==> src/rtl/mul32_seq.sv <==
// Sequential unsigned shift-add multiplier driving an external ripple adder; one adder pass per cycle.
// start accepted in IDLE or DONE; product and done appear 32 edges later. start during RUN is ignored.
module mul32_seq #(
    parameter int WIDTH = 32
) (
    input  logic                 clk,
    input  logic                 rst_n,
    input  logic                 start,
    input  logic [WIDTH-1:0]     a,
    input  logic [WIDTH-1:0]     b,
    output logic                 busy,
    output logic                 done,
    output logic [2*WIDTH-1:0]   product,
    output logic [WIDTH-1:0]     add_a,
    output logic [WIDTH-1:0]     add_b,
    output logic                 add_c0,
    input  logic [WIDTH:0]       add_s
);

    localparam int CW = $clog2(WIDTH);

    typedef enum logic [1:0] {
        IDLE = 2'd0,
        RUN  = 2'd1,
        DONE = 2'd2
    } state_t;

    state_t          state;
    state_t          state_nxt;
    logic [WIDTH-1:0] mcand;
    logic [WIDTH-1:0] hi;
    logic [WIDTH-1:0] lo;
    logic [CW-1:0]    count;
    logic             load;
    logic             step;
    logic             last;

    // The partial product {hi,lo} shifts right one bit per pass; add_s[32] becomes hi[31].
    assign add_a  = hi;
    assign add_b  = lo[0] ? mcand : '0;
    assign add_c0 = 1'b0;

    always_comb begin
        state_nxt = state;
        busy      = 1'b0;
        done      = 1'b0;
        load      = 1'b0;
        step      = 1'b0;
        last      = 1'b0;
        case (state)
            IDLE: begin
                if (start) begin
                    load      = 1'b1;
                    state_nxt = RUN;
                end
            end
            RUN: begin
                busy = 1'b1;
                step = 1'b1;
                if (count == CW'(WIDTH - 1)) begin
                    last      = 1'b1;
                    state_nxt = DONE;
                end
            end
            DONE: begin
                done = 1'b1;
                if (start) begin
                    load      = 1'b1;
                    state_nxt = RUN;
                end else begin
                    state_nxt = IDLE;
                end
            end
            default: state_nxt = IDLE;
        endcase
    end

    always_ff @(posedge clk or negedge rst_n) begin
        if (!rst_n) begin
            state <= IDLE;
        end else begin
            state <= state_nxt;
        end
    end

    always_ff @(posedge clk or negedge rst_n) begin
        if (!rst_n) begin
            mcand   <= '0;
            hi      <= '0;
            lo      <= '0;
            count   <= '0;
            product <= '0;
        end else begin
            if (load) begin
                mcand <= a;
                lo    <= b;
                hi    <= '0;
                count <= '0;
            end else if (step) begin
                hi    <= add_s[WIDTH:1];
                lo    <= {add_s[0], lo[WIDTH-1:1]};
                count <= count + CW'(1);
            end
            if (last) begin
                product <= {add_s[WIDTH:1], add_s[0], lo[WIDTH-1:1]};
            end
        end
    end

endmodule

==> config.mk <==
export PLATFORM = ihp-sg13g2
export DESIGN_NAME = mul32_seq
export DESIGN_NICKNAME = d
export VERILOG_FILES = /design/src/rtl/mul32_seq.sv
export SDC_FILE = /design/constraint.sdc
export NUM_CORES = 1
export LEC_CHECK = 0
export ABC_AREA = 0
export BUFFER_PORTS_ARGS = -buffer_cell sg13g2_buf_2
export CAP_MARGIN = 5
export CORE_MARGIN = 20
export CORE_UTILIZATION = 40
export CTS_CLUSTER_SIZE = 6
export DETAILED_ROUTE_END_ITERATION = 8
export PLACE_DENSITY_LB_ADDON = 0.1
export SYNTH_ARGS = -nofsm -noshare
export SYNTH_HDL_FRONTEND = slang
export SYNTH_SLANG_ARGS = --single-unit
==> constraint.sdc <==
create_clock -name clk -period 1.09 [get_ports clk]
set_input_delay 0.109 -clock clk [delete_from_list [all_inputs] [get_ports clk]]
set_output_delay 0.109 -clock clk [all_outputs]
set_load 0.005 [all_outputs]
==> metrics.md <==
| Metric | Value |
|---|---|
| Cells along the critical path | `and4_1, and3_2, buf_8, buf_1, mux2_1` |
| Global-route wire length before repair | `about 44 mm` |
| R2R depth | `5` |
| Routed wire length on Metal4 | `120 um` |
| Antenna violations before repair | `0` |
| Initial Util | `41.28%` |
| Distinct cell type count after synthesis | `27` |
| Worst Tran Pin Value | `between 0.2 and 0.25 ns` |
| Mapped Area | `0.01285 sq mm` |
| Metal3 wire len | `about 13 mm` |
| Setup WS pre-CTS | `-0.02577 ns` |
| Max-Cap Viols | `0` |
| # H-tree levels | `5` |
| Setup violators final | `0` |
| Crit-path max FO | `6` |
| Nets | `1065` |
| Worst-skew pair later-pin latency | `roughly 0.37 ns` |
| Failing checks | `max-fanout violations` |
| Core area | `between 0.03 and 0.04 sq mm` |
| CTS tree | `done` |
| Mean Syn Cell Area | `24.62 sq um` |
| Highest cell delay on the worst timing path | `0.20 ns` |
| Peak Freq | `~0.94 GHz` |
| Post-Syn Nets | `roughly 620` |
| HPWL Detailed | `about 22 mm` |
| CP Depth | `5` |
| DR vias | `about 5200` |
| 1st-iter DRT viols | `211` |
| Seq/Total Area, Yosys | `between 60% and 70%` |
| Delay-heaviest family, CP | `simple AND/OR/NAND/NOR gates` |
| RSZ-0062 raised after global routing | `true` |
| #FFs+latches synth | `between 150 and 200` |
| Startpoint Class | `flip-flop` |
| Maximum vdd drop | `22430 uV` |
| Synth Warn # | `1` |
| Cell area after layout | `0.01894 sq mm` |
| Die footprint | `0.04807 sq mm` |
| CP Class | `flip-flop to flip-flop` |
| Layout Utilization | `60.82%` |
| Drt pass-1 iters | `4` |
| Fill cells | `around 1500` |
| DRC | `0` |
| DIE HEIGHT | `approximately 220 um` |
| IO buf count | `229` |
| Fin. Hold Viols | `0` |
| Diode count | `0` |
| Worst setup EP type | `flip-flop` |
| Reg clk slew, reported paths | `about 0.030 ns` |
| CTS Sinks | `about 170` |
| PnR worst setup slack | `0.02165 ns` |
| CTS buffer count | `just under 50` |
| Max-fanout violation count | `1` |
| DR WL/cell | `around 30 um` |
| Leak | `approximately 960 nW` |
| Status | `complete, but fails checks` |
| Tap Cells | `0` |
| Grt total ovfl | `0` |
| Drt via density | `around 5.4` |
| Row cnt | `46` |
| Slew headroom | `90.83%` |
| Data required, critical path | `approximately 1.3 ns` |
| XOR/XNOR share of the synthesized area | `less than 1%` |
| Routability cong. | `0.5777` |
| Compound-cell area share of the yosys netlist | `between 2 and 3%` |
| Cell Pwr Density | `~1300 mW/mm^2` |
| Root Buffer | `buf_8` |
| Post-route ant nets | `0` |
| Largest net degree at the start of global routing | `17` |
| Post-synthesis mux area share | `a little over a fifth` |
| Layout cell share with drive strength beyond 1 | `a little over a third` |
| Worst Hold Class | `primary input to asynchronous set/reset pin` |
| Number of I/O pins | `231` |
| Tot Pwr | `about 0.024 W` |
| Minimum clock period | `1.068 ns` |
| Total track usage | `around 8.0%` |
| Die width | `219.2 um` |
| WL final | `between 20 and 30 mm` |
| CP arrival | `approximately 1.3 ns` |
| Largest family of logic cells by synthesized area | `multiplexers` |
| Clock skew | `around 0.007 ns` |
| Deepest clock path buffer count | `3` |
| Synth-to-layout area growth | `47.34%` |
| Max-slew violations | `0` |
| Vias in the first global route | `5887` |
| Slowest stage cell, crit path | `and3_2` |
| Post-synthesis simple-gate area fraction | `5.605%` |
| Period utilisation layout | `roughly 98%` |
| Placed inst area | `0.01552 sq mm` |
| Metal2 WL | `15.93 mm` |
| Post-Syn Instances | `522` |
| CP Buf/Inv Count | `2` |
-- kinds of logic after synthesis --
| group | count (synthesis) |
|---|---|
| multiplexers | 154 |
| AND/OR/NAND/NOR | 86 |
| XOR/XNOR | 2 |
| buffers and inverters | 72 |
| AO/OA/AOI/OAI | 40 |
| flip-flops | 167 |
| other | 1 |
-- registers in the layout, summed over array words and instances, names as in the netlist --
register and count:
mcand 32, count 5, lo 32, product 64
add_a 32, state 2
-- report_power, final --
group	switching, W	internal, W
Sequential	0.000814	0.0112
Clock	0.00196	0.00437
Combinational	0.00209	0.00337
-- routing by layer --
layer	vias to the layer above	track usage, %	share of wire, %
Metal3	27	12.99	45
Metal5	-	0	0
Metal2	2396	19.70	54
Metal4	0	0.03673	0.41
Metal1	2785	-	-
-- synthesized netlist by cell type (all sizes together) --
library cell	number	area, sq um
o21ai	35	317.5
xor2	1	14.52
tielo	1	7.258
nor2	6	43.55
nand2b	2	18.14
nor3	4	36.29
or2	1	9.072
dfrbpq	167	8181
and4	1	14.52
buf	33	529.8
and2	32	290.3
mux2	154	2794
nand2	35	254.0
nand3b	1	12.70
a21oi	2	18.14
xnor2	1	14.52
a221oi	1	14.52
and3	1	12.70
nand4	1	10.89
nor2b	2	18.14
inv	39	217.7
a22oi	2	21.70
-- final cells by class --
cell class | instances | area, sq um | area share [%]
clock buffers | 49 | 1504 | 7.944
clock inverters | 7 | 38.10 | 0.2012
inverters | 39 | 217.7 | 1.150
flip-flops and latches | 167 | 8183 | 43.22
tie cells | 1 | 7.258 | 0.03833
repair buffers | 425 | 5064 | 26.74
multi-input cells | 282 | 3921 | 20.71
-- layout by cell type (no fill, tap or decap), drive strengths merged --
| cell type | synthesis | final |
|---|---|---|
| xnor2 | 1 | 1 |
| inv | 39 | 46 |
| nand2 | 35 | 35 |
| a21oi | 2 | 2 |
| nand4 | 1 | 1 |
| buf | 33 | 377 |
| and2 | 32 | 32 |
| and3 | 1 | 1 |
| nor3 | 4 | 4 |
| nand3b | 1 | 1 |
| a22oi | 2 | 2 |
| dfrbpq | 167 | 167 |
| a221oi | 1 | 1 |
| nor2 | 6 | 6 |
| o21ai | 35 | 35 |
| tielo | 1 | 1 |
| dlygate4sd3 | 0 | 97 |
| or2 | 1 | 1 |
| and4 | 1 | 1 |
| nor2b | 2 | 2 |
| mux2 | 154 | 154 |
| nand2b | 2 | 2 |
| xor2 | 1 | 1 |
-- timing repair --
item | in CTS | in global routing
pin swaps | 0 | 2
endpoints found under the hold margin | 129 | 0
hold buffers | 97 | 0
setup buffers | 0 | 8
gates resized for setup | 12 | 19
setup endpoints to repair | 36 | 55
-- path summary, 6_finish.rpt --
| check | startpoint | end | slack, ns |
|---|---|---|---|
| max in group asynchronous | rst_n | product[9]$_DFFE_PN0P_ | 0.66 |
| min in group clk | start | mcand[11]$_DFFE_PN0P_ | 0.17 |
| setup / recovery | count[2]$_DFFE_PN0P_ | product[19]$_DFFE_PN0P_ | 0.02 |
| hold / removal | rst_n | product[23]$_DFFE_PN0P_ | 0.05 |
| hold reg to reg | add_a[18]$_DFFE_PN0P_ | add_a[18]$_DFFE_PN0P_ | 0.30 |
| setup reg to reg | count[2]$_DFFE_PN0P_ | product[19]$_DFFE_PN0P_ | 0.02 |
-- through the flow --
stage / cells / setup TNS, ns / hold slack (ns)
after floorplan: 522 / 0 / 0.2046
after global placement: 809 / 0 / 0.2796
after detailed placement: 809 / -0.2140 / 0.2829
after CTS: 962 / -0.2263 / 0.04053
after global routing: 970 / -0.04218 / 0.03969
final: 970 / 0 / 0.04904
Note: power is estimated with default switching activity, not from simulation.
